The PDK used here is IHP SG13G2 with a modified .lib file: the timing, capacitance and power values were changed, while the .lef, .gds and wire RC files are unchanged. All results below are for the modified .lib, and differ from what the original PDK gives.

### src/rtl/reg_write_pkg.sv
// Shared types and helpers for the register-file write queue.
//   WQ_WIDTH / WQ_SELECTOR : default data / register-address widths
//   wq_entry_t             : one queued write {addr, data}
//   ZERO_REG               : hard-wired zero register; writes to it are dropped
//   ptr_inc()              : wrapping pointer increment
package reg_write_pkg;

  localparam int unsigned WQ_WIDTH    = 32;
  localparam int unsigned WQ_SELECTOR = 5;

  typedef struct packed {
    logic [WQ_SELECTOR-1:0] addr;
    logic [WQ_WIDTH-1:0]    data;
  } wq_entry_t;

  localparam logic [WQ_SELECTOR-1:0] ZERO_REG = '0;

  function automatic int unsigned ptr_inc(input int unsigned ptr, input int unsigned depth);
    return (ptr + 1 == depth) ? 0 : ptr + 1;
  endfunction

endpackage

### src/rtl/wq_fwd_match.sv
// Forwarding matcher for one register-file read port.
// Searches the stored queue entries for the youngest pending write to i_addr.
//   i_entries : queue storage, indexed by raw slot
//   i_valid   : per-slot occupancy mask (derived from head and count)
//   i_head    : oldest slot
//   i_addr    : lookup register address
//   o_hit     : a pending write to i_addr exists (never for the zero register)
//   o_data    : data of the youngest matching entry, 0 on a miss
module wq_fwd_match
  import reg_write_pkg::*;
#(
  parameter int unsigned DEPTH = 4
) (
  input  wq_entry_t                    i_entries [DEPTH],
  input  logic [DEPTH-1:0]             i_valid,
  input  logic [$clog2(DEPTH)-1:0]     i_head,
  input  logic [WQ_SELECTOR-1:0]       i_addr,
  output logic                         o_hit,
  output logic [WQ_WIDTH-1:0]          o_data
);

  localparam int unsigned PtrW = $clog2(DEPTH);

  logic [PtrW-1:0] w_idx;

  // Walk from the head toward the tail; a later match overrides an earlier one, so the
  // result is the entry closest to the tail (same as a priority search from tail-1 down).
  always_comb begin
    o_hit  = 1'b0;
    o_data = '0;
    w_idx  = i_head;
    for (int unsigned k = 0; k < DEPTH; k++) begin
      w_idx = i_head + PtrW'(k);
      if (i_valid[w_idx] && (i_entries[w_idx].addr == i_addr) && (i_addr != ZERO_REG)) begin
        o_hit  = 1'b1;
        o_data = i_entries[w_idx].data;
      end
    end
  end

endmodule

### src/rtl/reg_write_queue.sv
// Register-file write queue: buffers write requests and drains one per cycle into the
// register file's single, handshake-free write port while drain_en_i allows it.
// Optional forwarding of pending writes to two read ports is built only when the macro
// REG_WRITE_QUEUE_FWD_EN is defined; otherwise fwd_hit_*_o / fwd_data_*_o are tied to 0.
//   clk, rst                  : clock, synchronous active-high reset
//   wr_valid_i/wr_ready_o     : producer handshake, wr_addr_i / wr_data_i payload
//   drain_en_i                : register-file write port available this cycle
//   Reg_Write_o, Write_Register_o, Write_Data_o : register-file write port
//   fwd_addr_*_i, fwd_hit_*_o, fwd_data_*_o     : forwarding lookups
//   count_o, empty_o, full_o  : occupancy
module reg_write_queue
  import reg_write_pkg::*;
#(
  parameter int unsigned WIDTH    = WQ_WIDTH,
  parameter int unsigned SELECTOR = WQ_SELECTOR,
  parameter int unsigned DEPTH    = 4
) (
  input  logic                       clk,
  input  logic                       rst,
  input  logic                       wr_valid_i,
  output logic                       wr_ready_o,
  input  logic [SELECTOR-1:0]        wr_addr_i,
  input  logic [WIDTH-1:0]           wr_data_i,
  input  logic                       drain_en_i,
  output logic                       Reg_Write_o,
  output logic [SELECTOR-1:0]        Write_Register_o,
  output logic [WIDTH-1:0]           Write_Data_o,
  input  logic [SELECTOR-1:0]        fwd_addr_1_i,
  input  logic [SELECTOR-1:0]        fwd_addr_2_i,
  output logic                       fwd_hit_1_o,
  output logic                       fwd_hit_2_o,
  output logic [WIDTH-1:0]           fwd_data_1_o,
  output logic [WIDTH-1:0]           fwd_data_2_o,
  output logic [$clog2(DEPTH):0]     count_o,
  output logic                       empty_o,
  output logic                       full_o
);

  localparam int unsigned PtrW = $clog2(DEPTH);
  localparam int unsigned CntW = PtrW + 1;

  // Entry storage uses the package struct, so the widths must agree with it.
  if (WIDTH != WQ_WIDTH || SELECTOR != WQ_SELECTOR || DEPTH < 2 || (1 << PtrW) != DEPTH)
  begin : g_cfg_check
    $error("reg_write_queue: unsupported WIDTH/SELECTOR/DEPTH combination");
  end

  wq_entry_t       r_mem [DEPTH];
  logic [PtrW-1:0] r_head, r_tail;
  logic [CntW-1:0] r_count, w_count_d;
  logic            w_full, w_empty, w_store, w_drain;
  logic [DEPTH-1:0] w_valid;
  logic [PtrW-1:0]  w_off [DEPTH];

  assign w_full  = (r_count == CntW'(DEPTH));
  assign w_empty = (r_count == '0);

  assign full_o     = w_full && !rst;
  assign empty_o    = w_empty || rst;
  assign count_o    = rst ? '0 : r_count;
  assign wr_ready_o = !w_full && !rst;

  // Zero-register writes complete the handshake but are never stored.
  assign w_store = wr_valid_i && wr_ready_o && (wr_addr_i != ZERO_REG);
  assign w_drain = !empty_o && drain_en_i;

  assign Reg_Write_o      = w_drain;
  assign Write_Register_o = empty_o ? '0 : r_mem[r_head].addr;
  assign Write_Data_o     = empty_o ? '0 : r_mem[r_head].data;

  assign w_count_d = r_count + CntW'(w_store) - CntW'(w_drain);

  always_ff @(posedge clk) begin
    if (rst) begin
      r_head  <= '0;
      r_tail  <= '0;
      r_count <= '0;
    end else begin
      if (w_store) r_tail <= PtrW'(ptr_inc(32'(r_tail), DEPTH));
      if (w_drain) r_head <= PtrW'(ptr_inc(32'(r_head), DEPTH));
      r_count <= w_count_d;
    end
  end

  // Contents are deliberately not reset; occupancy alone decides validity.
  always_ff @(posedge clk) begin
    if (w_store) r_mem[r_tail] <= {wr_addr_i, wr_data_i};
  end

  // A slot is occupied when its distance from the head (mod DEPTH) is below count.
  for (genvar g = 0; g < DEPTH; g++) begin : g_valid
    assign w_off[g]   = PtrW'(g) - r_head;
    assign w_valid[g] = ({1'b0, w_off[g]} < r_count);
  end

`ifdef REG_WRITE_QUEUE_FWD_EN
  logic             w_hit_1, w_hit_2;
  logic [WIDTH-1:0] w_data_1, w_data_2;

  wq_fwd_match #(.DEPTH(DEPTH)) u_fwd_match_1 (
    .i_entries (r_mem),
    .i_valid   (w_valid),
    .i_head    (r_head),
    .i_addr    (fwd_addr_1_i),
    .o_hit     (w_hit_1),
    .o_data    (w_data_1)
  );

  wq_fwd_match #(.DEPTH(DEPTH)) u_fwd_match_2 (
    .i_entries (r_mem),
    .i_valid   (w_valid),
    .i_head    (r_head),
    .i_addr    (fwd_addr_2_i),
    .o_hit     (w_hit_2),
    .o_data    (w_data_2)
  );

  assign fwd_hit_1_o  = w_hit_1 && !rst;
  assign fwd_hit_2_o  = w_hit_2 && !rst;
  assign fwd_data_1_o = rst ? '0 : w_data_1;
  assign fwd_data_2_o = rst ? '0 : w_data_2;
`else
  logic w_unused_fwd;
  assign w_unused_fwd = ^{fwd_addr_1_i, fwd_addr_2_i, w_valid};

  assign fwd_hit_1_o  = 1'b0;
  assign fwd_hit_2_o  = 1'b0;
  assign fwd_data_1_o = '0;
  assign fwd_data_2_o = '0;
`endif

endmodule

### config.mk
export PLATFORM = ihp-sg13g2
export DESIGN_NAME = reg_write_queue
export DESIGN_NICKNAME = d
export VERILOG_FILES = /design/src/rtl/reg_write_pkg.sv /design/src/rtl/wq_fwd_match.sv /design/src/rtl/reg_write_queue.sv
export SDC_FILE = /design/constraint.sdc
export NUM_CORES = 1
export LEC_CHECK = 0
export BUFFER_PORTS_ARGS = -buffer_cell sg13g2_buf_4
export CAP_MARGIN = 20
export CORE_MARGIN = 20
export CORE_UTILIZATION = 48
export CTS_CLUSTER_DIAMETER = 60
export DETAILED_ROUTE_END_ITERATION = 16
export GPL_TIMING_DRIVEN = 0
export HOLD_SLACK_MARGIN = 0.03
export LIB_FILES = /design/modified/sg13g2_stdcell_typ_1p20V_25C.lib
export PLACE_DENSITY_LB_ADDON = 0.05
export SETUP_SLACK_MARGIN = 0.15
export SYNTH_ARGS = -nofsm -noshare
export SYNTH_HDL_FRONTEND = slang
export SYNTH_SLANG_ARGS = --single-unit
### constraint.sdc
create_clock -name clk -period 3.34 [get_ports clk]
set_input_delay 0.668 -clock clk [delete_from_list [all_inputs] [get_ports clk]]
set_output_delay 0.668 -clock clk [all_outputs]
set_load 0.01 [all_outputs]
### ihp-sg13g2_excerpts/config.mk
# Excerpt of ihp-sg13g2/config.mk
# The design's config.mk overrides what is set with ?=.
export DONT_USE_CELLS += \
sg13g2_lgcp_1 \
sg13g2_sighold \
sg13g2_slgcp_1 \
sg13g2_dfrbp_2
export IO_PLACER_V ?= Metal2
export IO_PLACER_H ?= Metal3
export MIN_ROUTING_LAYER    ?= Metal2
export MAX_ROUTING_LAYER    ?= Metal5
### ihp-sg13g2_excerpts/tech.lef
# Excerpt of ihp-sg13g2/lef/sg13g2_tech.lef
LAYER Metal2
  TYPE ROUTING ;
  DIRECTION VERTICAL ;
  PITCH 0.48 ;
  WIDTH 0.20 ;
END Metal2
LAYER Metal3
  TYPE ROUTING ;
  DIRECTION HORIZONTAL ;
  PITCH 0.42 ;
  WIDTH 0.20 ;
END Metal3
LAYER Metal4
  TYPE ROUTING ;
  DIRECTION VERTICAL ;
  PITCH 0.48 ;
  WIDTH 0.20 ;
END Metal4
LAYER Metal5
  TYPE ROUTING ;
  DIRECTION HORIZONTAL ;
  PITCH 0.42 ;
  WIDTH 0.20 ;
END Metal5
# Excerpt of ihp-sg13g2/lef/sg13g2_stdcell.lef
SITE CoreSite
  CLASS CORE ;
  SIZE 0.48 BY 3.78 ;
END CoreSite
### ihp-sg13g2_excerpts/setRC.tcl
# Excerpt of ihp-sg13g2/setRC.tcl
# kohm/um and pF/um, for estimates until the routed wires are extracted.
set_layer_rc -layer Metal2 -resistance 2.53519E-03 -capacitance 1.69121E-04
set_layer_rc -layer Metal3 -resistance 1.54329E-03 -capacitance 1.82832E-04
set_layer_rc -layer Metal4 -resistance 6.31424E-04 -capacitance 1.66454E-04
set_layer_rc -layer Metal5 -resistance 6.84051E-04 -capacitance 8.57431E-05
set_wire_rc -signal -resistance 2.07259E-03 -capacitance 1.73072E-04
set_wire_rc -clock -resistance 2.48603E-03 -capacitance 1.44812E-04
### ihp-sg13g2_excerpts/modified/cells.lib
/* modified .lib (not the original values) */
/* An excerpt, not the whole library; the values are the modified ones that the flow read. Cells:
   for some kinds of gate, the type with the most total area after synthesis of run 1. Some cells of
   the worst setup path after synthesis of run 1 are included. Some of that path's arcs have their
   delay table, with only the index points near the path's slews and loads. The other tables are
   samples, cut to their first index points. Everything else is left out. */
/* /design/modified/sg13g2_stdcell_typ_1p20V_25C.lib (modified) */
library (sg13g2_stdcell_typ_1p20V_25C) {
  delay_model : table_lookup;
  capacitive_load_unit (1,pf);
  leakage_power_unit : "1pW";
  time_unit : "1ns";
  voltage_unit : "1V";
  nom_voltage : 1.2;
  power_lut_template (POWER_7x7ds1) {
    variable_1 : input_transition_time;
    variable_2 : total_output_net_capacitance;
  }
  lu_table_template (TIMING_DELAY_7x7ds1) {
    variable_1 : input_net_transition;
    variable_2 : total_output_net_capacitance;
  }
  power_lut_template (passive_POWER_7x1ds1) {
    variable_1 : input_transition_time;
  }
  cell (sg13g2_a21oi_1) {
    area : 9.072;
    cell_leakage_power : 145.386;
    pin (Y) {
      direction : "output";
      function : "!((A1*A2)+B1)";
      timing () {
        related_pin : "A1";
        timing_sense : negative_unate;
        timing_type : combinational;
        cell_rise (TIMING_DELAY_7x7ds1) {
          index_1 ("0.0186, 0.0966, 0.174");
          index_2 ("0.001, 0.0234, 0.039");
          values ( \
            "0.0849075, 0.323452, 0.486412", \
            "0.131493, 0.382203, 0.54593", \
            "0.156993, 0.431598, 0.597409" \
          );
        }
      }
    }
    pin (A1) {
      direction : "input";
      capacitance : 0.0020796;
    }
    pin (A2) {
      direction : "input";
      capacitance : 0.00210415;
    }
    pin (B1) {
      direction : "input";
      capacitance : 0.00198602;
    }
  }
  cell (sg13g2_and2_1) {
    area : 9.072;
    cell_leakage_power : 105.96;
    pin (X) {
      direction : "output";
      function : "(A*B)";
      timing () {
        related_pin : "A";
        timing_sense : positive_unate;
        timing_type : combinational;
        cell_rise (TIMING_DELAY_7x7ds1) {
          index_1 ("0.0966, 0.174");
          index_2 ("0.001, 0.0234, 0.039");
          values ( \
            "0.141822, 0.242273, 0.305096", \
            "0.17224, 0.273881, 0.337029" \
          );
        }
      }
    }
    pin (A) {
      direction : "input";
      capacitance : 0.00185607;
    }
    pin (B) {
      direction : "input";
      capacitance : 0.00185137;
    }
  }
  cell (sg13g2_buf_1) {
    area : 7.2576;
    cell_leakage_power : 107.007;
    pin (X) {
      direction : "output";
      function : "A";
      timing () {
        related_pin : "A";
        timing_sense : positive_unate;
        timing_type : combinational;
        cell_rise (TIMING_DELAY_7x7ds1) {
          index_1 ("0.0186, 0.0966, 0.174");
          index_2 ("0.001, 0.0234");
          values ( \
            "0.0780304, 0.181045", \
            "0.13027, 0.234288", \
            "0.162947, 0.268123" \
          );
        }
        cell_fall (TIMING_DELAY_7x7ds1) {
          index_1 ("0.0186, 0.0966");
          index_2 ("0.001, 0.0234");
          values ( \
            "0.0827363, 0.169389", \
            "0.134206, 0.223154" \
          );
        }
      }
      internal_power () {
        related_pin : "A";
        rise_power (POWER_7x7ds1) {
          index_1 ("0.0186, 0.0966");
          index_2 ("0.001, 0.0234");
          values ( \
            "0.005943, 0.0063694", \
            "0.00566077, 0.00601027" \
          );
        }
      }
    }
    pin (A) {
      direction : "input";
      capacitance : 0.00208232;
    }
  }
  cell (sg13g2_dfrbpq_1) {
    area : 48.9888;
    cell_leakage_power : 638.145;
    pin (Q) {
      direction : "output";
      function : "IQ";
      timing () {
        related_pin : "CLK";
        timing_sense : non_unate;
        timing_type : rising_edge;
        cell_rise (TIMING_DELAY_7x7ds1) {
          index_1 ("0.0186, 0.0966, 0.174");
          index_2 ("0.001, 0.0234");
          values ( \
            "0.203206, 0.288023", \
            "0.252048, 0.337613", \
            "0.285418, 0.370825" \
          );
        }
      }
    }
    pin (CLK) {
      direction : "input";
      capacitance : 0.00227114;
      internal_power () {
        rise_power (passive_POWER_7x1ds1) {
          index_1 ("0.0186, 0.0966, 0.174");
          values ( \
            "0.0150236, 0.0144983, 0.0145342" \
          );
        }
      }
    }
    pin (D) {
      direction : "input";
      capacitance : 0.00116409;
    }
    pin (RESET_B) {
      direction : "input";
      capacitance : 0.00417106;
    }
    ff (IQ,IQN) {
      clear : "RESET_B'";
      clocked_on : "CLK";
      next_state : "D";
    }
  }
  cell (sg13g2_inv_1) {
    area : 5.4432;
    cell_leakage_power : 100.805;
    pin (Y) {
      direction : "output";
      function : "!(A)";
      timing () {
        related_pin : "A";
        timing_sense : negative_unate;
        timing_type : combinational;
        cell_rise (TIMING_DELAY_7x7ds1) {
          index_1 ("0.0186, 0.0966");
          index_2 ("0.001, 0.0234, 0.039");
          values ( \
            "0.020976, 0.0865948, 0.1307", \
            "0.0406301, 0.129927, 0.175789" \
          );
        }
      }
    }
    pin (A) {
      direction : "input";
      capacitance : 0.00260938;
    }
  }
  cell (sg13g2_mux2_1) {
    area : 18.144;
    cell_leakage_power : 199.535;
    pin (X) {
      direction : "output";
      function : "(!S*A0)+(S*A1)";
      timing () {
        related_pin : "A0";
        timing_sense : positive_unate;
        timing_type : combinational;
        cell_rise (TIMING_DELAY_7x7ds1) {
          index_1 ("0.0186, 0.0966");
          index_2 ("0.001, 0.0234, 0.039");
          values ( \
            "0.0917597, 0.173782, 0.225339", \
            "0.133007, 0.215416, 0.267085" \
          );
        }
      }
      internal_power () {
        related_pin : "S";
        rise_power (POWER_7x7ds1) {
          index_1 ("0.0186, 0.0966, 0.174");
          index_2 ("0.001, 0.0234, 0.039");
          values ( \
            "0.0114367, 0.0119163, 0.0119509", \
            "0.0113216, 0.0117769, 0.0118505", \
            "0.0112823, 0.0116484, 0.011726" \
          );
        }
      }
    }
    pin (A0) {
      direction : "input";
      capacitance : 0.00264152;
    }
    pin (A1) {
      direction : "input";
      capacitance : 0.00274038;
    }
    pin (S) {
      direction : "input";
      capacitance : 0.00479779;
    }
  }
  cell (sg13g2_nand3_1) {
    area : 9.072;
    cell_leakage_power : 104.622;
    pin (Y) {
      direction : "output";
      function : "!(A*B*C)";
      timing () {
        related_pin : "A";
        timing_sense : negative_unate;
        timing_type : combinational;
        cell_rise (TIMING_DELAY_7x7ds1) {
          index_1 ("0.0186, 0.0966");
          index_2 ("0.001, 0.0234");
          values ( \
            "0.0281805, 0.0983259", \
            "0.0542236, 0.145605" \
          );
        }
      }
    }
    pin (A) {
      direction : "input";
      capacitance : 0.00210223;
    }
    pin (B) {
      direction : "input";
      capacitance : 0.00219693;
    }
    pin (C) {
      direction : "input";
      capacitance : 0.00217479;
    }
  }
  cell (sg13g2_nor2_1) {
    area : 7.2576;
    cell_leakage_power : 85.4112;
    pin (Y) {
      direction : "output";
      function : "!(A+B)";
      timing () {
        related_pin : "A";
        timing_sense : negative_unate;
        timing_type : combinational;
        cell_rise (TIMING_DELAY_7x7ds1) {
          index_1 ("0.0966, 0.174");
          index_2 ("0.001, 0.0234");
          values ( \
            "0.0642984, 0.199959", \
            "0.0768986, 0.226572" \
          );
        }
      }
    }
    pin (A) {
      direction : "input";
      capacitance : 0.00237173;
    }
    pin (B) {
      direction : "input";
      capacitance : 0.00227687;
    }
  }
  cell (sg13g2_or3_1) {
    area : 12.7008;
    cell_leakage_power : 169.473;
    pin (X) {
      direction : "output";
      function : "(A+B+C)";
      timing () {
        related_pin : "A";
        timing_sense : positive_unate;
        timing_type : combinational;
        cell_rise (TIMING_DELAY_7x7ds1) {
          index_1 ("0.0186, 0.0966, 0.174");
          index_2 ("0.001, 0.0234");
          values ( \
            "0.0916701, 0.18772", \
            "0.149728, 0.246337", \
            "0.189199, 0.28736" \
          );
        }
      }
    }
    pin (A) {
      direction : "input";
      capacitance : 0.00256829;
    }
    pin (B) {
      direction : "input";
      capacitance : 0.00250235;
    }
    pin (C) {
      direction : "input";
      capacitance : 0.00237905;
    }
  }
  cell (sg13g2_tiehi) {
    area : 7.2576;
    cell_leakage_power : 55.7435;
    pin (L_HI) {
      direction : "output";
      function : "1";
    }
  }
  cell (sg13g2_xnor2_1) {
    area : 14.5152;
    cell_leakage_power : 171.395;
    pin (Y) {
      direction : "output";
      function : "!(A^B)";
      timing () {
        related_pin : "A";
        timing_sense : non_unate;
        timing_type : combinational;
        cell_rise (TIMING_DELAY_7x7ds1) {
          index_1 ("0.0186, 0.0966, 0.174");
          index_2 ("0.001, 0.0234");
          values ( \
            "0.0614676, 0.210649", \
            "0.0925897, 0.246999", \
            "0.111923, 0.278395" \
          );
        }
      }
    }
    pin (A) {
      direction : "input";
      capacitance : 0.00556557;
    }
    pin (B) {
      direction : "input";
      capacitance : 0.00503743;
    }
  }
}
(results with the modified .lib)
# Yosys cells after proc, flatten, opt, wreduce, memory -nomap -nowiden
# Memories as Yosys holds them, arrays and structs flattened. A register that Yosys moved wholly into a read port is not among the register bits.
# Index checks and enable logic that the tools add are counted.
totals:
  input_bits: 51
  out_inout_bits: 110
  latchBits: 0
  rom_bits: 0
  register_bits: 7
  n_memories: 1
  ramBits: 148
  wordCells: 31
memory_table:
  columns: ["memory", "words", "width", "rd", "rd_clocked_by_memory_dff", "wr", "line_no", "text"]
  rows:
  - ["r_mem", 4, 37, 1, 1, 1, "reg_write_queue.sv:48", "wq_entry_t r_mem [DEPTH];"]
classes:
  bitwise: 0
  shifts: 0
  div: 0
  eq_ne: 3
  order_cmp: 0
  n_reduce_logical: 11
  n_mul: 0
  n_mux: 9
  n_addsub: 4
op_table:
  columns: ["operator", "count"]
  rows:
  - ["32-bit two-way mux", 1]
  - ["3-bit equality test, second input constant", 3]
  - ["2-bit two-way mux", 4]
  - ["2-bit by 1-bit adder with 3-bit output, second input constant", 2]
  - ["1-bit logical AND", 5]
  - ["5-bit two-way mux", 1]
  - ["5-bit nonzero test", 1]
  - ["3-bit by 1-bit adder with 3-bit output", 1]
  - ["1-bit zero test", 3]
  - ["3-bit zero test", 1]
  - ["3-bit two-way mux", 1]
  - ["3-bit by 1-bit subtractor with 3-bit output", 1]
  - ["1-bit two-way mux", 2]
  - ["1-bit logical OR", 1]

# Longest topological paths before layout
# Gate-level depths: netlist of run 1.
logic_depth:
  ltp_word: 7
  depth_mapped: 8
  ltp_nobuf: 4

# Worst setup path before layout of run 1
# Ideal clock, no wire load.
synth_path:
  path_kind: "input -> output"
  start: "input rst"
  end: "output Write_Data_o[10]"
  n_path_buf: 3
  arrival_ps: 1527
  cell_stages: 5
  path_slack_ps: 1145
  t_required_ps: 2672
  path_cell_list: "buf_1 nor2_1 buf_1 buf_1 and2_1"
synth_between:
  elab_chain_cells: 2
synth_lines:
  columns: ["element", "line_no", "text"]
  rows:
  - ["start, declared", "reg_write_queue.sv:19", "input logic rst,"]
  - ["1-bit logical OR", "reg_write_queue.sv:59", "assign empty_o = w_empty || rst;"]
  - ["32-bit two-way mux", "reg_write_queue.sv:69", "assign Write_Data_o = empty_o ? '0 : r_mem[r_head].data;"]
  - ["end, declared", "reg_write_queue.sv:27", "output logic [WIDTH-1:0] Write_Data_o,"]
# No other way between the ends.

# Final worst setup path of run 1
layout_path:
  start: "input rst"
  end: "output Write_Data_o[7]"
# Same word-level chain as after synthesis.

# Use of the excerpt's cells after synthesis of run 1
synth_cell_usage:
  columns: ["cell_type", "count", "area_um2"]
  rows:
  - ["dfrbpq_1", 157, 7691.2]
  - ["mux2_1", 151, 2739.7]
  - ["buf_1", 75, 544.3]
  - ["and2_1", 38, 344.7]
  - ["nor2_1", 7, 50.8]
  - ["nand3_1", 5, 45.4]
  - ["xnor2_1", 3, 43.5]
  - ["inv_1", 7, 38.1]
  - ["a21oi_1", 3, 27.2]
  - ["or3_1", 1, 12.7]
  - ["tiehi", 1, 7.3]
  - ["types not in the excerpt (16)", 74, 2030.3]
  - ["all cells", 522, 13575.3]

# Cell delays on the worst setup path before layout of run 1
# Ideal clock, no wire load.
synth_path_start:
  path_kind: "input -> output"
  input_arrival_ns: 0.6680
synth_arcs:
  columns: ["cell_type", "arc", "edges", "in_slew_ns", "fanout", "load_pF", "cell_delay_ns", "out_arrival_ns"]
  rows:
  - ["buf_1", "A -> X", "fall -> fall", 0.0000, 10, 0.0224, 0.1527, 0.8207]
  - ["nor2_1", "A -> Y", "fall -> rise", 0.1205, 2, 0.0042, 0.0883, 0.9090]
  - ["buf_1", "A -> X", "rise -> rise", 0.0628, 10, 0.0191, 0.1912, 1.1002]
  - ["buf_1", "A -> X", "rise -> rise", 0.1367, 10, 0.0186, 0.2293, 1.3295]
  - ["and2_1", "A -> X", "rise -> rise", 0.1353, 1, 0.0100, 0.1976, 1.5271]
synth_path_end:
  arrival_ns: 1.5271
  t_required_ns: 2.6720
  path_slack_ns: 1.1449

(results with the modified .lib)
==> metrics.csv, run 1 <==
metric;value;unit
status;finished with violations;
failing checks;max-fanout violations;
Max Fclk;331;MHz
CTS tree;built;
leak pwr;704;nW
Vias per Instance;5.03;
min cycle time layout;3020;ps
vias in the first global route;5305;
initial drt markers;126;
PwrDens;387;nW/um^2
Clock Sinks;157;
Worst-path clk slew;40;ps
initial antenna violation count;0;
Layout area overhead;34.9;%
Crit Path Category;in -> out;
first-pass iteration count of the detailed router;4;
Top Family by Delay on Critical Path;buffers and inverters;
CP max stage delay;210;ps
crit path cell chain;buf_4, buf_1, buf_2, nor2_1, buf_2, buf_4, buf_2, buf_8, and2_1, buf_4;
Chip Width;208;um
Die ar.;43300;um^2
Syn. warnings;1;
GRT Total Usage;8.13;%
gr ovfl total;0;
flops & latches, synth;157;
Post-Layout Cell Count;910;
Clock Path Buffers;3;
detailed placement HPWL;19900;um
Final Cell Area;18300;um^2
Post-Syn Area;13600;um^2
post-synthesis sequential area ratio;56.7;%
routability cong.;0.567;
Total Wirelength;25800;um
number of diodes;0;
final hold vios;0;
unrepaired setup endpoints after global routing;false;
H-tree level count;5;
Max Cap Viol;0;
Arr. time, crit path;2350;ps
die height;208;um
Post-CTS Hold Buffers;0;
clk root buf;buf_8;
cell count after placement;857;
CP Max Fanout;8;
Final setup violation count;0;
Top FF cell, synth;dfrbpq_1;
crit path launch type;input pin;
starting density of the core;49.7;%
Wirelength per Cell;28.3;um
period utilization;90.4;%
worst-skew pair later-pin latency;610;ps
VDD IR max;2.47;mV
fillers;1209;
Post-DP Area;16600;um^2
measured slew at the worst slew-check pin;545;ps
largest net degree at the start of global routing;17;
via count;4580;
Row Count;43;
core area;27300;um^2
class of the worst hold path;in -> reg;
IO buf count;84;
highest-delay cell along the critical path;buf_2;
Final nets;960;
DR DRC count;0;
Worst slew margin;78.2;%
CP required;2670;ps
syn_area_per_cell;26.0;um^2
Setup Skew;7.32;ps
Synth cell types;27;
antenna-violating nets left;0;
first-pass GRT wire length;38900;um
well tap count;0;
total CTS buffers;49;
Worst Path Buf+Inv;8;
Top Ports;161;
max-fanout violation count;1;
Post-Syn Instances;522;
share of cells above drive strength 1;19.2;%
Slew Limit Fails;0;
Hold Slack;324;ps
CP Capture Type;primary output;
[power by group]
part | switching, mW | total (mW) | internal (mW)
clock | 0.565 | 2.07 | 1.50
combinational | 0.209 | 0.720 | 0.511
sequential | 0.130 | 4.31 | 4.18
total | 0.903 | 7.09 | 6.19
[through the flow]
stage / util [%] / TNS (ps) / setup slack, ps / power, mW
3_5_place_dp: 60.9 / -33870 / -535 / 5.05
2_1_floorplan: - / 0 / 1140 / 4.83
6_report: 67.1 / 0 / 319 / 7.09
4_1_cts: 66.9 / 0 / 156 / 7.11
5_1_grt: 67.1 / 0 / 149 / 7.30
3_3_place_gp: 60.1 / 0 / 117 / 5.01
[sequential cells by signal, summed over array words and instances, names as in the netlist, named ones only]
| name | cells |
|---|---|
| r_head | 2 |
| r_mem | 148 |
| r_tail | 2 |
| r_count | 3 |
[layout make-up]
cell class | count | area [um^2] | area share (%)
clock buffer | 52 | 1530 | 8.36
tie | 223 | 1620 | 8.84
timing repair buffer | 115 | 1600 | 8.74
inverter | 7 | 38.1 | 0.208
sequential | 157 | 7690 | 42.0
buffer | 97 | 1020 | 5.55
multi-input combinational | 259 | 4820 | 26.3
[worst paths after layout]
path	startpoint	endpoint	slack [ps]	depth (start not counted)
worst max register to register	r_count[0]	r_mem[3][25]	400	10
worst min-delay path	wr_data_i[27]	r_mem[1][27]	320	2
worst min register to register	r_head[1]	flip-flop	400	2
worst max-delay path	rst	Write_Data_o[7]	320	10
[cells by family (layout without fill, tap and decap cells)]
group | Yosys count | count (layout) | share of synthesized area [%]
flops | 157 | 157 | 56.7
xor+xnor | 3 | 3 | 0.321
buf+inv | 104 | 271 | 7.73
other cells | 2 | 223 | 0.107
simple gates | 61 | 61 | 4.05
mux | 188 | 188 | 30.6
compound gates | 7 | 7 | 0.574
[cells in the final DEF (no fill, tap or decap), types with 5 or more instances in the layout]
master    synthesis  final
mux2_1          151    151
buf_1            75     90
tielo             1     66
dfrbpq_1        157    157
inv_1             7      7
mux4_1           37     37
buf_4             5     92
and2_1           38     38
tiehi             1    157
buf_16            3     19
nand3_1           5      5
buf_2             5     13
buf_8             9     50
nor2_1            7      7
[worst register-to-register path: cells and delay by family (launching register included)]
family / cells / stage delay [ps]
AOI/OAI and AO/OA: 1 / 150
buffers and inverters: 6 / 1850
DFF: 1 / 290
muxes: 1 / 300
and+or+nand+nor: 2 / 190
[synthesized netlist by cell type, types with 2 or more instances]
| cell type | number | area share (%) |
|---|---|---|
| a21o_1 | 2 | 0.19 |
| a21oi_1 | 3 | 0.20 |
| and2_1 | 38 | 2.5 |
| buf_1 | 75 | 4.0 |
| buf_16 | 3 | 1.0 |
| buf_2 | 5 | 0.33 |
| buf_4 | 5 | 0.53 |
| buf_8 | 9 | 1.6 |
| dfrbpq_1 | 157 | 57 |
| inv_1 | 7 | 0.28 |
| mux2_1 | 151 | 20 |
| mux4_1 | 37 | 10 |
| nand2b_1 | 2 | 0.13 |
| nand3_1 | 5 | 0.33 |
| nor2_1 | 7 | 0.37 |
| nor2b_1 | 2 | 0.13 |
| nor3_1 | 2 | 0.13 |
| xnor2_1 | 3 | 0.32 |
[routing by layer]
| layer | global-route usage, % | routed length [um] | vias to the layer above |
|---|---|---|---|
| Metal5 | 0 | 0 | - |
| Metal4 | 0 | 78 | 0 |
| Metal3 | 13.0 | 11200 | 18 |
| Metal2 | 20.3 | 14500 | 2050 |
| Metal1 | - | - | 2512 |
[repair_timing]
action                                  4_1_cts  5_1_grt
endpoints found under the setup margin       46       25
resized for setup                            28        7
endpoints found under the hold margin         0        0
setup buffers                                 0        1
(Power assumes the default switching activity.)
==> run 2, diff against run 1 <==
--- a/config.mk
+++ b/config.mk
@@ -15,6 +15,7 @@
 export HOLD_SLACK_MARGIN = 0.03
 export LIB_FILES = /design/modified/sg13g2_stdcell_typ_1p20V_25C.lib
 export PLACE_DENSITY_LB_ADDON = 0.05
+export REMOVE_ABC_BUFFERS = 1
 export SETUP_SLACK_MARGIN = 0.15
 export SYNTH_ARGS = -nofsm -noshare
 export SYNTH_HDL_FRONTEND = slang
(results with the modified .lib)
==> run 2 against run 1 <==
  * The flow still finishes with violations (max-fanout violations)
  * Power is 0.43% lower
  * First-iteration DRC count is 13% higher
  * Worst hold slack better by 8.0 ps
  * Via count is 3.7% lower
  * Sequential cell count stayed put
  * Fmax is 0.44% higher
  * Cell area is 5.6% lower
  * Non-clock buffer count is 83 lower
  * Sequential share of layout area is 2.5 points higher
  * Core utilization is 3.7 points lower
  * Clock power hardly changed
  * Final cell count is 9.1% lower
==> metrics.csv, run 2 (synthesis gave the netlist of run 1 again) <==
metric;value;unit;change
Clock Path Buffers;3;;unchanged
Total Wirelength;25500;um;-1.1%
min cycle time layout;3010;ps;-13.3 ps
share of cells above drive strength 1;17.8;%;-1.5 points
well tap count;0;;unchanged
fillers;1292;;+6.9%
Final setup violation count;0;;unchanged
initial antenna violation count;0;;unchanged
Crit Path Category;reg -> out;;
Top Ports;161;;unchanged
die height;208;um;unchanged
Worst-path clk slew;40;ps;about the same
Layout area overhead;27.4;%;
DR DRC count;0;;unchanged
CP max stage delay;320;ps;+110 ps
detailed placement HPWL;19200;um;-4.0%
Final nets;877;;-8.6%
Wirelength per Cell;30.8;um;+8.8%
max-fanout violation count;1;;unchanged
Top Family by Delay on Critical Path;buffers and inverters;;
Row Count;43;;unchanged
worst-skew pair later-pin latency;610;ps;about the same
status;finished with violations;;
period utilization;90.0;%;-0.40 points
Arr. time, crit path;2340;ps;about the same
GRT Total Usage;7.99;%;-0.15 points
core area;27300;um^2;unchanged
Worst slew margin;81.2;%;+2.9 points
gr ovfl total;0;;unchanged
Post-Layout Cell Count;827;;-9.1%
final hold vios;0;;unchanged
failing checks;max-fanout violations;;
clk root buf;buf_8;;
Post-CTS Setup Inserts;0;;unchanged
post-route setup TNS;0;ps;unchanged
Max Fclk;333;MHz;+0.44%
via count;4410;;-3.7%
Worst Path Buf+Inv;4;;-4
antenna-violating nets left;0;;unchanged
H-tree level count;5;;unchanged
IO buf count;84;;unchanged
measured slew at the worst slew-check pin;472;ps;-73.0 ps
VDD IR max;2.36;mV;-4.2%
total CTS buffers;49;;unchanged
CP Capture Type;primary output;;
cell count after placement;776;;-9.5%
leak pwr;742;nW;+5.4%
highest-delay cell along the critical path;buf_1;;
final core occ;63.3;%;-3.7 points
Setup Skew;6.62;ps;-0.709 ps
Die ar.;43300;um^2;unchanged
Chip Width;208;um;unchanged
vias in the first global route;5150;;-2.9%
Post-CTS Hold Buffers;0;;unchanged
routability cong.;0.602;;+6.2%
number of diodes;0;;unchanged
initial drt markers;143;;+13%
max reg flops;148;;unchanged
Vias per Instance;5.33;;+6.0%
unrepaired setup endpoints after global routing;false;;
Max Cap Viol;0;;unchanged
CP Max Fanout;8;;unchanged
crit path cell chain;nor3_1, nor2_1, buf_1, buf_1, buf_4, and2_1, buf_4;;
top flop regs;r_mem: 148 flops, r_count: 3 flops;;
Reg with most FFs;r_mem;;
leading cell types in the layout, fill and taps excluded;dfrbpq_1 (157), tiehi (157), mux2_1 (151);;
first-pass iteration count of the detailed router;4;;unchanged
CP required;2670;ps;about the same
Clock Sinks;157;;unchanged
PwrDens;408;nW/um^2;+5.5%
CTS tree;built;;
first-pass GRT wire length;38100;um;-2.2%
class of the worst hold path;in -> reg;;
crit path launch type;flip-flop;;
Slew Limit Fails;0;;unchanged
starting density of the core;49.7;%;unchanged
largest net degree at the start of global routing;17;;unchanged
run 2: cell count changes in the layout (fill, tap and decap cells not counted):
cell	delta
buf_1	-55
buf_16	-3
buf_2	-4
buf_4	-5
buf_8	-16
run 2: where the power goes:
part | switching (mW) | internal [mW] | total, mW
combinational | 0.202 | 0.477 | 0.679
clock | 0.575 | 1.50 | 2.08
sequential | 0.131 | 4.18 | 4.31
total | 0.908 | 6.16 | 7.06
run 2: final timing paths:
kind / from / to / slack [ps] / depth (start not counted)
worst min-delay path: wr_data_i[10] / r_mem[2][10] / 330 / 2
worst max-delay path: r_count[0] / Write_Data_o[14] / 330 / 7
worst min register to register: r_mem[0][34] / r_mem[0][34] / 400 / 1
worst max register to register: r_count[0] / r_mem[2][0] / 690 / 7
run 2: final cells by class:
type | count | area (um^2) | area share [%]
clock buffers | 52 | 1530 | 8.85
repair buffers | 129 | 1590 | 9.22
inverters | 7 | 38.1 | 0.220
multi-input cells | 259 | 4820 | 27.9
flip-flops and latches | 157 | 7690 | 44.5
tie cells | 223 | 1620 | 9.36
run 2: routing by layer:
metal   GRT usage (%)  up-vias  routed length, um
Metal4              0        2                171
Metal2           19.0     2029              13400
Metal1              -     2350                  -
Metal3           13.5       29              11800
Metal5              0        -                 11
run 2: metrics by stage:
| stage | worst slack [ps] | power, mW | hold slack (ps) | instance area [um^2] |
|---|---|---|---|---|
| after floorplan | -21.8 | 4.83 | 356 | 14200 |
| after global routing | 166 | 7.26 | 291 | 17300 |
| final | 333 | 7.06 | 332 | 17300 |
| after global placement | -1580 | 5.04 | 372 | 15400 |
| after CTS | 54.8 | 7.08 | 300 | 17300 |
| after detailed placement | 77.8 | 5.02 | 393 | 15700 |
run 2: timing repair:
action | CTS | global route
setup endpoints to repair | 32 | 23
resized for setup | 9 | 6
endpoints found under the hold margin | 0 | 0
==> run 3, diff against run 2 <==
==> constraint.sdc (replaced) <==
create_clock -name clk -period 3.34 [get_ports clk]
set_input_delay 0.501 -clock clk [delete_from_list [all_inputs] [get_ports clk]]
set_output_delay 0.501 -clock clk [all_outputs]
set_load 0.01 [all_outputs]
(results with the modified .lib)
==> run 3 against run 2 <==
  * The flow still finishes with violations (max-fanout violations)
  * Sequential cell count is the same
  * Sequential share of layout area is essentially flat
  * Critical path depth shrank 1
  * Clock power is essentially flat
  * Global-route usage is essentially flat
  * Worst hold slack lost 170 ps
  * Fmax shrank 2.6%
  * Critical endpoint is now Write_Data_o[15]
==> metrics.csv, run 3 (synthesis gave the netlist of run 1 again) <==
metric;value;unit;change
IO buf count;84;;unchanged
Sw Ratio;12.9;%;about the same
measured slew at the worst slew-check pin;483;ps;+10.2 ps
CP Capture Type;primary output;;
Post-CTS Hold Buffers;0;;unchanged
post-place setup slack;245;ps;+167 ps
min cycle time layout;3090;ps;+79.1 ps
Chip Width;208;um;unchanged
Clock Sinks;157;;unchanged
Final Cell Area;17300;um^2;-0.11%
Final setup violation count;0;;unchanged
Worst-path clk slew;40;ps;about the same
GRT Total Usage;7.99;%;about the same
GR peak layer;Metal2;;
Hold Slack;164;ps;-168 ps
initial antenna violation count;0;;unchanged
share of cells above drive strength 1;17.4;%;-0.38 points
Clock Power Share;29.4;%;about the same
initial drt markers;145;;+1.4%
class of the worst hold path;in -> reg;;
Final nets;878;;+0.11%
CTS tree;built;;
Setup Skew;6.67;ps;+0.0572 ps
leading cell types in the layout, fill and taps excluded;dfrbpq_1 (157), tiehi (157), mux2_1 (151);;
max-fanout violation count;1;;unchanged
clk root buf;buf_8;;
Clock Path Buffers;3;;unchanged
top flop regs;r_mem: 148 flops, r_count: 3 flops;;
Post-Layout Cell Count;828;;+0.12%
final total power;7.06;mW;about the same
failing checks;max-fanout violations;;
Post-CTS Setup Inserts;0;;unchanged
Switch Pwr;0.908;mW;about the same
H-tree level count;5;;unchanged
well tap count;0;;unchanged
cell count after placement;776;;unchanged
detailed placement HPWL;19200;um;unchanged
largest net degree at the start of global routing;17;;unchanged
Worst slew margin;80.7;%;-0.41 points
max reg flops;148;;unchanged
Layout area overhead;27.3;%;
routability cong.;0.602;;unchanged
CP required;2840;ps;+170 ps
register share of total power;61.0;%;about the same
core area;27300;um^2;unchanged
Slew Limit Fails;0;;unchanged
starting density of the core;49.7;%;unchanged
post-route setup TNS;0;ps;unchanged
via count;4414;;+0.091%
CP Max Fanout;8;;unchanged
Reg with most FFs;r_mem;;
period utilization;92.4;%;+2.4 points
Vias per Instance;5.33;;about the same
vias in the first global route;5149;;-0.019%
grt Metal2 use;19.0;%;unchanged
Total Wirelength;25500;um;about the same
first-pass iteration count of the detailed router;4;;unchanged
final core occ;63.3;%;-0.066 points
number of gates resized after cts;5;;-4
VDD IR max;2.36;mV;about the same
Wirelength per Cell;30.8;um;about the same
status;finished with violations;;
antenna-violating nets left;0;;unchanged
combinational power share;9.6;%;about the same
gr ovfl total;0;;unchanged
area occupied by multi-input gates;4820;um^2;unchanged
DR DRC count;0;;unchanged
Post-DP Area;15700;um^2;unchanged
Metal4 usage;0;%;unchanged
die height;208;um;unchanged
Die ar.;43300;um^2;unchanged
Top Ports;161;;unchanged
worst-skew pair later-pin latency;610;ps;about the same
fillers;1296;;+0.31%
leak pwr;742;nW;about the same
total CTS buffers;49;;unchanged
final hold vios;0;;unchanged
PwrDens;409;nW/um^2;about the same
Row Count;43;;unchanged
Max Fclk;324;MHz;-2.6%
setup ws final;254;ps;-79.1 ps
Arr. time, crit path;2590;ps;+250 ps
Crit Path Category;reg -> out;;
Internal;6.15;mW;about the same
crit path launch type;flip-flop;;
register area;7690;um^2;unchanged
unrepaired setup endpoints after global routing;true;;
first-pass GRT wire length;38000;um;about the same
number of diodes;0;;unchanged
Max Cap Viol;0;;unchanged
grt Metal3 use;13.5;%;about the same
## run 3: cell type report
type,count,share of cell area [%]
Sequential cell,157,44.5
Multi-Input combinational cell,259,27.9
Tie cell,223,9.37
Timing Repair Buffer,130,9.13
Clock buffer,52,8.86
Inverter,7,0.221
## run 3: worst max-delay path: stages, from the launching register on
cell and delay [ps]:
dfrbpq_1 230, buf_1 340, buf_2 410, buf_4 380, mux4_1 330, and2_1 140, buf_4 150
## run 3: power by group through the flow
stage	clock, mW	sequential, mW	combinational [mW]
after floorplan	0	4.31	0.524
after global placement	0	4.35	0.697
after detailed placement	0	4.35	0.670
after CTS	2.10	4.31	0.678
after global routing	2.19	4.33	0.734
final	2.08	4.30	0.678
## run 3: final timing paths
kind / start / end / slack (ps) / cells past startpoint
max reg2reg: r_count[0] / r_mem[2][0] / 710 / 7
min reg2reg: r_mem[0][34] / r_mem[0][34] / 400 / 1
max: flip-flop / Write_Data_o[15] / 250 / 6
min: wr_data_i[10] / r_mem[2][10] / 160 / 2
## run 3: routing by layer
layer	up-vias	wire (um)
Metal5	-	11
Metal4	2	76
Metal3	17	11900
Metal2	2042	13500
Metal1	2353	-
